$ cat config.mk
export PLATFORM = ihp-sg13g2
export DESIGN_NAME = logic_unit_pipe
export DESIGN_NICKNAME = d
export VERILOG_FILES = /design/src/rtl/logic_unit_pipe.sv
export SDC_FILE = /design/constraint.sdc
export NUM_CORES = 1
export LEC_CHECK = 0
export BUFFER_PORTS_ARGS = -buffer_cell sg13g2_buf_1
export CORE_MARGIN = 20
export CORE_UTILIZATION = 55
export CTS_BUF_LIST = sg13g2_buf_4
export DETAILED_ROUTE_END_ITERATION = 7
export HOLD_SLACK_MARGIN = 0.05
export PLACE_DENSITY = 0.79
export SETUP_SLACK_MARGIN = 0.15
export SLEW_MARGIN = 20
export SYNTH_ARGS = -nofsm -noshare
export SYNTH_HDL_FRONTEND = slang
export SYNTH_SLANG_ARGS = --single-unit
$ cat constraint.sdc
create_clock -name clk -period 1.98 [get_ports clk]
set_input_delay 0.099 -clock clk [delete_from_list [all_inputs] [get_ports clk]]
set_output_delay 0.099 -clock clk [all_outputs]
set_load 0.03 [all_outputs]
$ cat src/rtl/logic_unit_pipe.sv
`default_nettype none
// ============================================================================
// Module      : logic_unit_pipe
// Description : Two-stage pipelined bitwise logic unit with valid/ready
//               handshakes, operand chaining and zero/all-ones/parity flags.
// Revision    : 1.0 - initial release
// ============================================================================
module logic_unit_pipe #(
    parameter int WIDTH = 32
) (
    input  logic             clk,
    input  logic             rst,
    input  logic             in_valid,
    output logic             in_ready,
    input  logic [WIDTH-1:0] operand1,
    input  logic [WIDTH-1:0] operand2,
    input  logic [2:0]       op,
    input  logic             chain,
    output logic             out_valid,
    input  logic             out_ready,
    output logic [WIDTH-1:0] result,
    output logic             zero,
    output logic             ones,
    output logic             parity
);

    localparam logic [2:0] OP_AND  = 3'd0;
    localparam logic [2:0] OP_OR   = 3'd1;
    localparam logic [2:0] OP_XOR  = 3'd2;
    localparam logic [2:0] OP_NAND = 3'd3;
    localparam logic [2:0] OP_NOR  = 3'd4;
    localparam logic [2:0] OP_XNOR = 3'd5;
    localparam logic [2:0] OP_ANDN = 3'd6;

    logic             adv;
    logic             accept;
    logic [WIDTH-1:0] op_a;
    logic [WIDTH-1:0] op_res;

    logic             s1_valid_q, s1_valid_d;
    logic [WIDTH-1:0] s1_res_q,   s1_res_d;
    logic             s2_valid_q, s2_valid_d;
    logic [WIDTH-1:0] s2_res_q,   s2_res_d;
    logic             zero_q,     zero_d;
    logic             ones_q,     ones_d;
    logic             parity_q,   parity_d;
    logic [WIDTH-1:0] last_q,     last_d;

    // Global stall: the whole pipe moves only when the output slot can drain.
    assign adv      = !s2_valid_q || out_ready;
    assign accept   = in_valid && adv;
    assign in_ready = adv;

    // Operand select and the eight bitwise operations.
    always_comb begin
        op_a   = chain ? last_q : operand1;
        op_res = '0;
        case (op)
            OP_AND:  op_res = op_a & operand2;
            OP_OR:   op_res = op_a | operand2;
            OP_XOR:  op_res = op_a ^ operand2;
            OP_NAND: op_res = ~(op_a & operand2);
            OP_NOR:  op_res = ~(op_a | operand2);
            OP_XNOR: op_res = ~(op_a ^ operand2);
            OP_ANDN: op_res = op_a & ~operand2;
            default: op_res = ~op_a;
        endcase
    end

    // Next-state for both stages and the chain register; everything holds on stall.
    always_comb begin
        s1_valid_d = s1_valid_q;
        s1_res_d   = s1_res_q;
        s2_valid_d = s2_valid_q;
        s2_res_d   = s2_res_q;
        zero_d     = zero_q;
        ones_d     = ones_q;
        parity_d   = parity_q;
        last_d     = last_q;
        if (adv) begin
            s1_valid_d = accept;
            if (accept) begin
                s1_res_d = op_res;
            end
            s2_valid_d = s1_valid_q;
            s2_res_d   = s1_res_q;
            zero_d     = (s1_res_q == '0);
            ones_d     = &s1_res_q;
            parity_d   = ^s1_res_q;
        end
        // Chained accepts see the value just computed, so no bubble is needed.
        if (accept) begin
            last_d = op_res;
        end
    end

    // Pipeline and chain registers with asynchronous clear.
    always_ff @(posedge clk or posedge rst) begin
        if (rst) begin
            s1_valid_q <= 1'b0;
            s1_res_q   <= '0;
            s2_valid_q <= 1'b0;
            s2_res_q   <= '0;
            zero_q     <= 1'b1;
            ones_q     <= 1'b0;
            parity_q   <= 1'b0;
            last_q     <= '0;
        end else begin
            s1_valid_q <= s1_valid_d;
            s1_res_q   <= s1_res_d;
            s2_valid_q <= s2_valid_d;
            s2_res_q   <= s2_res_d;
            zero_q     <= zero_d;
            ones_q     <= ones_d;
            parity_q   <= parity_d;
            last_q     <= last_d;
        end
    end

    assign out_valid = s2_valid_q;
    assign result    = s2_res_q;
    assign zero      = zero_q;
    assign ones      = ones_q;
    assign parity    = parity_q;

endmodule
`default_nettype wire

==> key figures, run 1 <==
Synthesis
  – Area leader, netlist: dfrbpq_1
  – Area contributors post-synth: dfrbpq_1 (33%), a21o_1 (7.8%), mux2_2 (6.3%)
  – Syn Nets: 706
  – Main synth FF type: dfrbpq_1
  – Synth Instances: 634
  – Post-synth top area share: 33.33%
  – Ys Warns: 1
  – Distinct cells, synth: 28
  – Cell Area, Synth: 10,140 µm²
  – Most numerous cell in the Yosys netlist: dfrbpq_1
  – Share of the yosys chip area belonging to registers: 33.33%
  – Syn avg cell area: 16.00 µm²
  – Post-synth top cells: dfrbpq_1 (69), o21ai_1 (68), a21oi_1 (65), nand2_1 (63), a21o_1 (62)
  – Register bit total from synthesis: 69

Worst setup path
  – CP endpoint kind: flop
  – R2r worst-path depth: 7
  – Critical Path Source Type: flop
  – Crit path arrival time: 1490 ps
  – Max Fanout on Critical Path: 7
  – Critical Path RT: 2160 ps
  – Crit Path Category: reg2reg

Route
  – Post-DRT Antenna Nets: 0
  – Metal4 wire len: 1425 µm
  – Routed WL: 22,000 µm
  – Initial drt markers: 382
  – Avg WL per Cell: 28.83 µm
  – Metal2 WL: 11,210 µm
  – Metal3 Routed Length: 9349 µm
  – Uppermost layer routed: Metal5
  – Drt drc: 0
  – Post-DR vias/cell: 6.841
  – Vias: 5,220
  – Pre-Repair DR Iteration Count: 4

Power and ir drop
  – Sw power: 1.417 mW
  – Worst VDD drop: 0.003595 V
  – P per Cell Area: 453.8 nW/µm²
  – Static Leak: 521.6 nW
  – Internal power: 3.320 mW
  – Combinational Power Share: 31.8%
  – Power, Total: 4.738 mW
  – Clk network pwr share: 14.8%
  – Sw Ratio: 29.91%
  – Seq pwr share: 53.4%

Final layout
  – Fraction of layout cells with a size suffix above 1: 7.733%
  – Filler Cell Count: 957
  – Number of diodes: 0
  – Synth-to-layout area growth: 2.934%
  – Finished Core Util: 58.30%
  – Nets: 826

STA
  – Setup Viol. Count Final: 0
  – Setup_tns: 0 ps
  – RSZ-0062 raised after global routing: false
  – Hold Slack: 94.05 ps
  – Tightest Pin Transition: 271.4 ps
  – Clock skew: 7.835 ps
  – Relative slew slack: 89.18%
  – Max-fanout violation count: 1
  – Final Max Tran Viols: 0
  – Min Tclk post-route: 1309 ps
  – Max Fclk: 764.2 MHz
  – Hold Violations, Final: 0
  – Period Utilization, post-route: 66.09%

Clock network
  – Post-CTS Setup Repair Bufs: 0
  – Num CTS Buffers: 17
  – Clock slew at reported path FFs: 40 ps
  – Hold_buf cts: 0
  – Clock Latency Late Sink: 300 ps
  – H-tree depth: 4
  – PostCTS Resize Cnt: 0
  – CTS tree: built
  – Max Root-Sink Buffers: 2
  – Clock sinks: 69
  – Clock root cell: buf_4

Outcome
  – Status: finished with violations
  – Failing checks: max-fanout violations

Flow run
  – Max Cap Violations: 0

Die
  – Die W: 175.8 µm
  – Initial core utilization: 56.64%
  – Tapcells: 0
  – Boundary pin count: 109
  – Site Rows: 35
  – Core area: 17,910 µm²
  – Chip Height: 175.8 µm
  – Die area: 30,900 µm²

Global routing
  – Global route total overflow: 0
  – Vias in the first global route: 5,052
  – Pin count of the biggest net entering global routing: 17
  – First-pass GRT wire length: 34,350 µm
  – Antenna violations before repair: 0
  – Total GRT Usage: 9.736%

Min path
  – Worst min-delay path class: in2reg
  – WHS Path Cells: 4

Placement
  – PortBufs: 108
  – Final GP Congestion: 0.5126
  – HPWL Detailed: 17,160 µm
## layout make-up
class	instances	area, µm²	area share [%]
multi-input cells	451	5222	50.02
flip-flops and latches	69	3380	32.38
repair buffers	178	1325	12.69
clock buffers	17	246.8	2.364
inverters	37	206.8	1.981
clock inverters	11	59.88	0.5735
## power by group through the flow
stage / combinational [mW] / clock [mW] / sequential [mW]
6_report: 1.51 / 0.700 / 2.53
5_1_grt: 1.64 / 0.767 / 2.57
4_1_cts: 1.51 / 0.704 / 2.53
3_5_place_dp: 1.49 / 0 / 2.56
3_3_place_gp: 1.45 / 0 / 2.54
2_1_floorplan: 1.28 / 0 / 2.59
## metrics by stage
| step | cell area [µm²] | cells | setup slack [ps] |
|---|---|---|---|
| after floorplan | 10140 | 634 | 468.8 |
| after global placement | 10130 | 735 | 516.4 |
| after detailed placement | 10130 | 735 | 452.1 |
| after CTS | 10440 | 763 | 681.4 |
| after global routing | 10440 | 763 | 584.5 |
| final | 10440 | 763 | 671.4 |
## worst max-delay path, cell delays in order (launching register included)
cell      delay (ps)
dfrbpq_1         190
nand2b_1         150
nand2_2          130
buf_1            160
buf_1            170
buf_1            190
a221oi_1          80
a21o_1           130
## final timing paths
check / slack (ps) / startpoint / to
setup / recovery: 670 / out_valid / last_q[18]
hold / removal: 90 / operand2[0] / s1_res_q[0]
setup reg to reg: 670 / out_valid / last_q[18]
hold reg to reg: 300 / ones / ones
max in group asynchronous: 1240 / rst / parity
min in group asynchronous: 180 / rst / last_q[15]
## metal layers
layer   up-vias  GRT usage (%)
Metal1     2554              -
Metal4        4         0.5134
Metal5        -              0
Metal3      255          14.14
Metal2     2407          25.74
## logic make-up (layout without fill, tap and decap cells)
| kind of cell | after synthesis | in the layout | synth area share (%) |
|---|---|---|---|
| xor gates and xnor gates | 32 | 32 | 4.580 |
| AOI/OAI and AO/OA | 229 | 229 | 24.45 |
| buffers and inverters | 114 | 243 | 15.19 |
| DFF | 69 | 69 | 33.33 |
| muxes | 64 | 64 | 12.02 |
| and+or+nand+nor | 126 | 126 | 10.43 |
## sequential cells by signal, indices dropped and copies added (netlist names)
name,cells
ones,1
out_valid,1
zero,1
last_q,25
result,32
parity,1
s1_valid_q,1
s1_res_q,7
## placed cells by master (no fill, tap or decap), types with 5 or more instances in the layout
cell and instances:
xnor2_1 28, nor3_1 31, buf_4 18, buf_1 171, buf_2 5, nand4_1 10
o21ai_1 68, mux2_2 32, a21o_1 62, a221oi_1 31, inv_1 47, mux2_1 32
dfrbpq_1 69, nand2_1 63, nor2_1 5, a21oi_1 65, nor4_1 10
No activity file was read; power rests on OpenSTA's default activity.
==> inputs of run 2 (changes only) <==
--- a/config.mk
+++ b/config.mk
@@ -7,7 +7,7 @@
 export LEC_CHECK = 0
 export BUFFER_PORTS_ARGS = -buffer_cell sg13g2_buf_1
 export CORE_MARGIN = 20
-export CORE_UTILIZATION = 55
+export CORE_UTILIZATION = 53
 export CTS_BUF_LIST = sg13g2_buf_4
 export DETAILED_ROUTE_END_ITERATION = 7
 export HOLD_SLACK_MARGIN = 0.05
==> constraint.sdc (replaced) <==
create_clock -name clk -period 1.1 [get_ports clk]
set_input_delay 0.055 -clock clk [delete_from_list [all_inputs] [get_ports clk]]
set_output_delay 0.055 -clock clk [all_outputs]
set_load 0.03 [all_outputs]
==> run 2 against run 1 <==
The run ends with max-fanout violations, negative setup slack unresolved. Fmax grew 14%. Combinational power grew 140%. Clock power grew 80%.
==> key figures, run 2 (synthesis results as in run 1) <==
Worst setup path
  – Crit path arrival time: 1310 ps
  – Slowest-stage cell, CP: a221oi_1
  – CP most frequent cell: o21ai_1
  – CP peak stage delay: 240 ps
  – Crit Path Category: reg2reg
  – Crit-path cells: buf_8 -> mux2_2 -> o21ai_1 -> o21ai_1 -> a221oi_1 -> a21o_1
  – RR Startpoint: last_q[10]
  – Critical Path Source Type: flop
  – Worst R2R End: last_q[10]
  – Critical Path RT: 1270 ps
  – R2r worst-path depth: 6
  – CP endpoint kind: flop
  – Max Fanout on Critical Path: 5
  – Reg2reg setup slack: -40 ps

Route
  – Post-DRT Antenna Nets: 0
  – Post-DR vias/cell: 6.692
  – Metal3 Routed Length: 10,260 µm
  – Vias: 6,009
  – Metal4 wire len: 2412 µm
  – Drt drc: 0
  – Avg WL per Cell: 29.16 µm
  – Routed WL: 26,190 µm
  – Pre-Repair DR Iteration Count: 5
  – Metal2 WL: 13,490 µm
  – Initial drt markers: 506

Die
  – Chip Height: 178.3 µm
  – Boundary pin count: 109
  – Die area: 31,800 µm²
  – Site Rows: 35
  – Die W: 178.3 µm
  – Initial core utilization: 55.65%
  – Core area: 18,230 µm²
  – Tapcells: 0

Global routing
  – Vias in the first global route: 5,526
  – First-pass GRT wire length: 38,680 µm
  – Antenna violations before repair: 0
  – Total GRT Usage: 10.73%
  – Pin count of the biggest net entering global routing: 17
  – Global route total overflow: 0

Power and ir drop
  – Power, Total: 9.414 mW
  – Static Leak: 469.6 nW
  – P per Cell Area: 760.6 nW/µm²
  – Worst VDD drop: 0.01883 V

Final layout
  – Largest register FFs: 32
  – Number of diodes: 0
  – Nets: 961
  – Synth-to-layout area growth: 22.04%
  – Commonest non-fill, non-tap cell in the layout: buf_1
  – Final instance area: 12,380 µm²
  – Commonest cells after routing, fill and taps aside: buf_1 (242), o21ai_1 (68), a21o_1 (62)
  – Fraction of layout cells with a size suffix above 1: 19.82%

STA
  – Hold Violations, Final: 0
  – Max Fclk: 874.6 MHz
  – Setup Viol. Count Final: 2
  – Hold Slack: 50.03 ps
  – Final Max Tran Viols: 0
  – Max-fanout violation count: 1
  – Min Tclk post-route: 1143 ps
  – Setup WS post-layout: -43.43 ps
  – Relative slew slack: 87.28%
  – Setup_tns: -44.85 ps
  – Tightest Pin Transition: 318.9 ps
  – Clock skew: 14.47 ps
  – RSZ-0062 raised after global routing: true
  – Period Utilization, post-route: 103.9%

Clock network
  – Num CTS Buffers: 17
  – Clock sinks: 69
  – CTS tree: built
  – Clock slew at reported path FFs: 40 ps
  – Clock Latency Late Sink: 290 ps
  – Max Root-Sink Buffers: 2
  – H-tree depth: 4
  – Clock root cell: buf_4

Min path
  – WHS Path Cells: 4
  – Hold EP: s1_valid_q
  – Worst min-delay path class: in2reg
  – Hold path startpoint: in_valid

Outcome
  – Status: finished with violations
  – Failing checks: max-fanout violations, negative setup slack

Placement
  – Place WS: -65.79 ps
  – Placed Area: 10,710 µm²
  – Final GP Congestion: 0.5033
  – HPWL Detailed: 19,100 µm
  – PortBufs: 108

Flow run
  – Max Cap Violations: 0
==> run 2: cell count changes in the layout (fill, tap and decap cells not counted), moves of 8 or more <==
cell      change
nand2_1       -8
buf_8        +25
nor4_2        +9
buf_1        +71
buf_2        +21
nor4_1        -9
nand2_2       +8
dfrbpq_2     +31
dfrbpq_1     -31
==> run 2: worst max path at each step <==
stage / start / to / slack [ps]
after global routing: last_q[10] / last_q[10] / -100
after floorplan: last_q[10] / parity / 120
final: last_q[10] / last_q[10] / -40
after global placement: op[2] / last_q[7] / 0.3
after detailed placement: chain / last_q[9] / -70
after CTS: last_q[10] / last_q[10] / 20
==> run 2: per-layer routing <==
layer	vias to the layer above	share of wire (%)	GRT usage [%]
Metal1	2824	-	-
Metal5	-	0.092	0
Metal2	2774	52	29.08
Metal3	409	39	14.60
Metal4	2	9.2	1.091
==> run 2: repair_timing <==
action	CTS	global route
gates cloned	0	0
gates resized for setup	68	51
setup endpoints to repair	44	60
hold endpoints to repair	3	5
setup buffers	46	30
hold buffers	3	4
pin swaps	52	56
==> run 2: through the flow <==
stage          cells  util (%)
2_1_floorplan    634         -
3_3_place_gp     787     58.78
3_5_place_dp     787     58.78
4_1_cts          864     64.64
5_1_grt          898     67.91
6_report         898     67.91
==> run 2: worst max-delay path, delay by kind of cell (launching register included) <==
kind / cells / cell delay, ps
AO/OA/AOI/OAI: 4 / 600
buffers and inverters: 1 / 80
flip-flops: 1 / 200
multiplexers: 1 / 160
==> run 2: final cells by class <==
type / instances / area, µm²
fill: 809 / 5848
multi-input combinational: 451 / 5401
sequential: 69 / 3436
timing repair buffer: 313 / 3017
clock buffer: 17 / 246.8
inverter: 37 / 215.9
clock inverter: 11 / 59.88
==> run 2: where the power goes <==
| group | internal, mW | switching, mW | total (mW) |
|---|---|---|---|
| sequential | 4.22 | 0.307 | 4.53 |
| clock | 0.593 | 0.663 | 1.26 |
| combinational | 1.77 | 1.86 | 3.63 |
| total | 6.58 | 2.83 | 9.41 |
==> inputs of run 3 (changes only) <==
--- a/config.mk
+++ b/config.mk
@@ -6,7 +6,6 @@
 export NUM_CORES = 1
 export LEC_CHECK = 0
 export BUFFER_PORTS_ARGS = -buffer_cell sg13g2_buf_1
-export CORE_MARGIN = 20
 export CORE_UTILIZATION = 53
 export CTS_BUF_LIST = sg13g2_buf_4
 export DETAILED_ROUTE_END_ITERATION = 7
==> run 3 against run 2 <==
The run still ends with max-fanout violations, negative setup slack unresolved. Utilization is 3.6 points lower. Non-clock buffer count is 15 lower. Sequential power hardly changed. Wire length is 6.6% lower. Combinational power decreased by 7.2%. Setup slack improved by 40 ps. Critical path depth did not move. Design area shrank 2.5%. Sequential share of layout area grew 0.73 points. Final cell count is 1.7% lower. Hold slack gained 23 ps. Critical path type unchanged.
==> key figures, run 3 (synthesis results as in run 1) <==
Worst setup path
  – CP bufs+invs: 1
  – CP most frequent cell: o21ai_1
  – Max Fanout on Critical Path: 5
  – CP endpoint kind: flop
  – CP peak stage delay: 210 ps
  – Critical Path RT: 1270 ps
  – Crit path arrival time: 1280 ps
  – Slowest-stage cell, CP: dfrbpq_2
  – Crit path max-delay family: compound AO/OA/AOI/OAI gates
  – Crit Path Category: reg2reg
  – Crit-path cells: buf_8 -> mux2_2 -> o21ai_1 -> o21ai_1 -> a221oi_1 -> a21o_1
  – Critical Path Source Type: flop

Placement
  – PortBufs: 108
  – HPWL Detailed: 18,420 µm
  – Final GP Congestion: 0.4984
  – Placed Area: 10,820 µm²

Outcome
  – Failing checks: max-fanout violations, negative setup slack
  – Status: finished with violations

Power and ir drop
  – Internal power: 6.436 mW
  – Combinational Power Share: 36.9%
  – Seq pwr share: 49.6%
  – P per Cell Area: 757.2 nW/µm²
  – Sw power: 2.700 mW
  – Clk network pwr share: 13.5%
  – Worst VDD drop: 0.01762 V
  – Static Leak: 509.0 nW
  – Sw Ratio: 29.55%

STA
  – Hold Slack: 73.45 ps
  – RSZ-0062 raised after global routing: true
  – Setup Viol. Count Final: 1
  – Clock skew: 8.848 ps
  – Final Max Tran Viols: 0
  – Setup WS post-layout: -3.354 ps
  – Min Tclk post-route: 1103 ps
  – Hold Violations, Final: 0
  – Max-fanout violation count: 1
  – Period Utilization, post-route: 100.3%
  – Relative slew slack: 90.42%
  – Max Fclk: 906.3 MHz
  – Tightest Pin Transition: 240.3 ps

Die
  – Boundary pin count: 109
  – Chip Height: 173.3 µm
  – Site Rows: 36
  – Die W: 173.3 µm
  – Tapcells: 0
  – Core area: 18,750 µm²
  – Die area: 30,050 µm²
  – Initial core utilization: 54.10%

Route
  – Vias: 5,861
  – Avg WL per Cell: 27.71 µm
  – Post-DR vias/cell: 6.638
  – Pre-Repair DR Iteration Count: 5
  – Initial drt markers: 501
  – Post-DRT Antenna Nets: 0
  – Routed WL: 24,470 µm
  – Drt drc: 0

Clock network
  – Clock slew at reported path FFs: 50 ps
  – Clock sinks: 69
  – Max Root-Sink Buffers: 2
  – CTS tree: built
  – Clock root cell: buf_4
  – Clock Latency Late Sink: 290 ps
  – Num CTS Buffers: 17
  – H-tree depth: 4

Global routing
  – Pin count of the biggest net entering global routing: 17
  – Antenna violations before repair: 0
  – Global route total overflow: 0
  – First-pass GRT wire length: 36,500 µm
  – Total GRT Usage: 10.54%
  – Vias in the first global route: 5,447

Final layout
  – Area taken by multi-input logic gates: 5351 µm²
  – Fraction of layout cells with a size suffix above 1: 18.35%
  – Final instance area: 12,070 µm²
  – Filler Cell Count: 909
  – Number of diodes: 0
  – Commonest non-fill, non-tap cell in the layout: buf_1
  – Synth-to-layout area growth: 18.96%
  – Commonest cells after routing, fill and taps aside: buf_1 (237), o21ai_1 (68), a21o_1 (62)
  – FF/Latch Area: 3438 µm²
  – Nets: 946
  – Largest register FFs: 32

Flow run
  – Max Cap Violations: 0

Min path
  – Worst min-delay path class: in2reg
## run 3: repair_timing
action | 4_1_cts | 5_1_grt
endpoints found under the setup margin | 43 | 45
setup buffers | 35 | 25
gates resized for setup | 55 | 28
endpoints found under the hold margin | 5 | 1
pin swaps | 35 | 44
hold buffers | 3 | 1
## run 3: worst reg2reg max path, stage by stage (launching register included)
cell and delay (ps):
dfrbpq_2 210, buf_8 90, mux2_2 170, o21ai_1 120
o21ai_1 90, a221oi_1 200, a21o_1 120
## run 3: layout make-up
cell class,count,share of cell area (%)
Sequential cell,69,28.50
Timing Repair Buffer,298,22.87
Clock buffer,17,2.045
Inverter,37,1.744
Multi-Input combinational cell,451,44.35
Clock inverter,11,0.4962
## run 3: power groups by stage
stage	sequential (mW)	clock [mW]	combinational (mW)
after floorplan	4.66	0	2.31
after global placement	4.50	0	2.84
after detailed placement	4.52	0	2.96
after CTS	4.53	1.24	3.19
after global routing	4.58	1.37	3.62
final	4.53	1.24	3.37
## run 3: final timing paths
path,startpoint,slack (ps),depth (start not counted),endpoint
worst max-delay path,last_q[14],-3,6,last_q[14]
min in group asynchronous,rst,120,3,last_q[11]
max in group asynchronous,rst,530,5,result[23]
worst min register to register,result[9],320,1,result[9]
worst max register to register,last_q[14],-3,6,last_q[14]
worst min-delay path,operand2[21],70,4,last_q[21]
## run 3: metal layers
metal   GRT usage (%)  vias to the layer above  wire [µm]
Metal5              0                        -          0
Metal4         0.8840                        0       2301
Metal3          14.91                      378       9841
Metal2          28.03                     2685      12320
Metal1              -                     2798          -
## run 3: stage by stage
step | setup TNS [ps] | cells | total power [mW] | setup WS (ps) | util (%)
6_report | -3.354 | 883 | 9.136 | -3.354 | 64.36
5_1_grt | -232.2 | 883 | 9.571 | -58.77 | 64.36
4_1_cts | 0 | 857 | 8.952 | 9.030 | 62.43
3_5_place_dp | -3991 | 791 | 7.477 | -267.2 | 57.69
3_3_place_gp | -96.14 | 788 | 7.336 | -21.31 | 57.58
2_1_floorplan | 0 | 634 | 6.968 | 120.9 | -
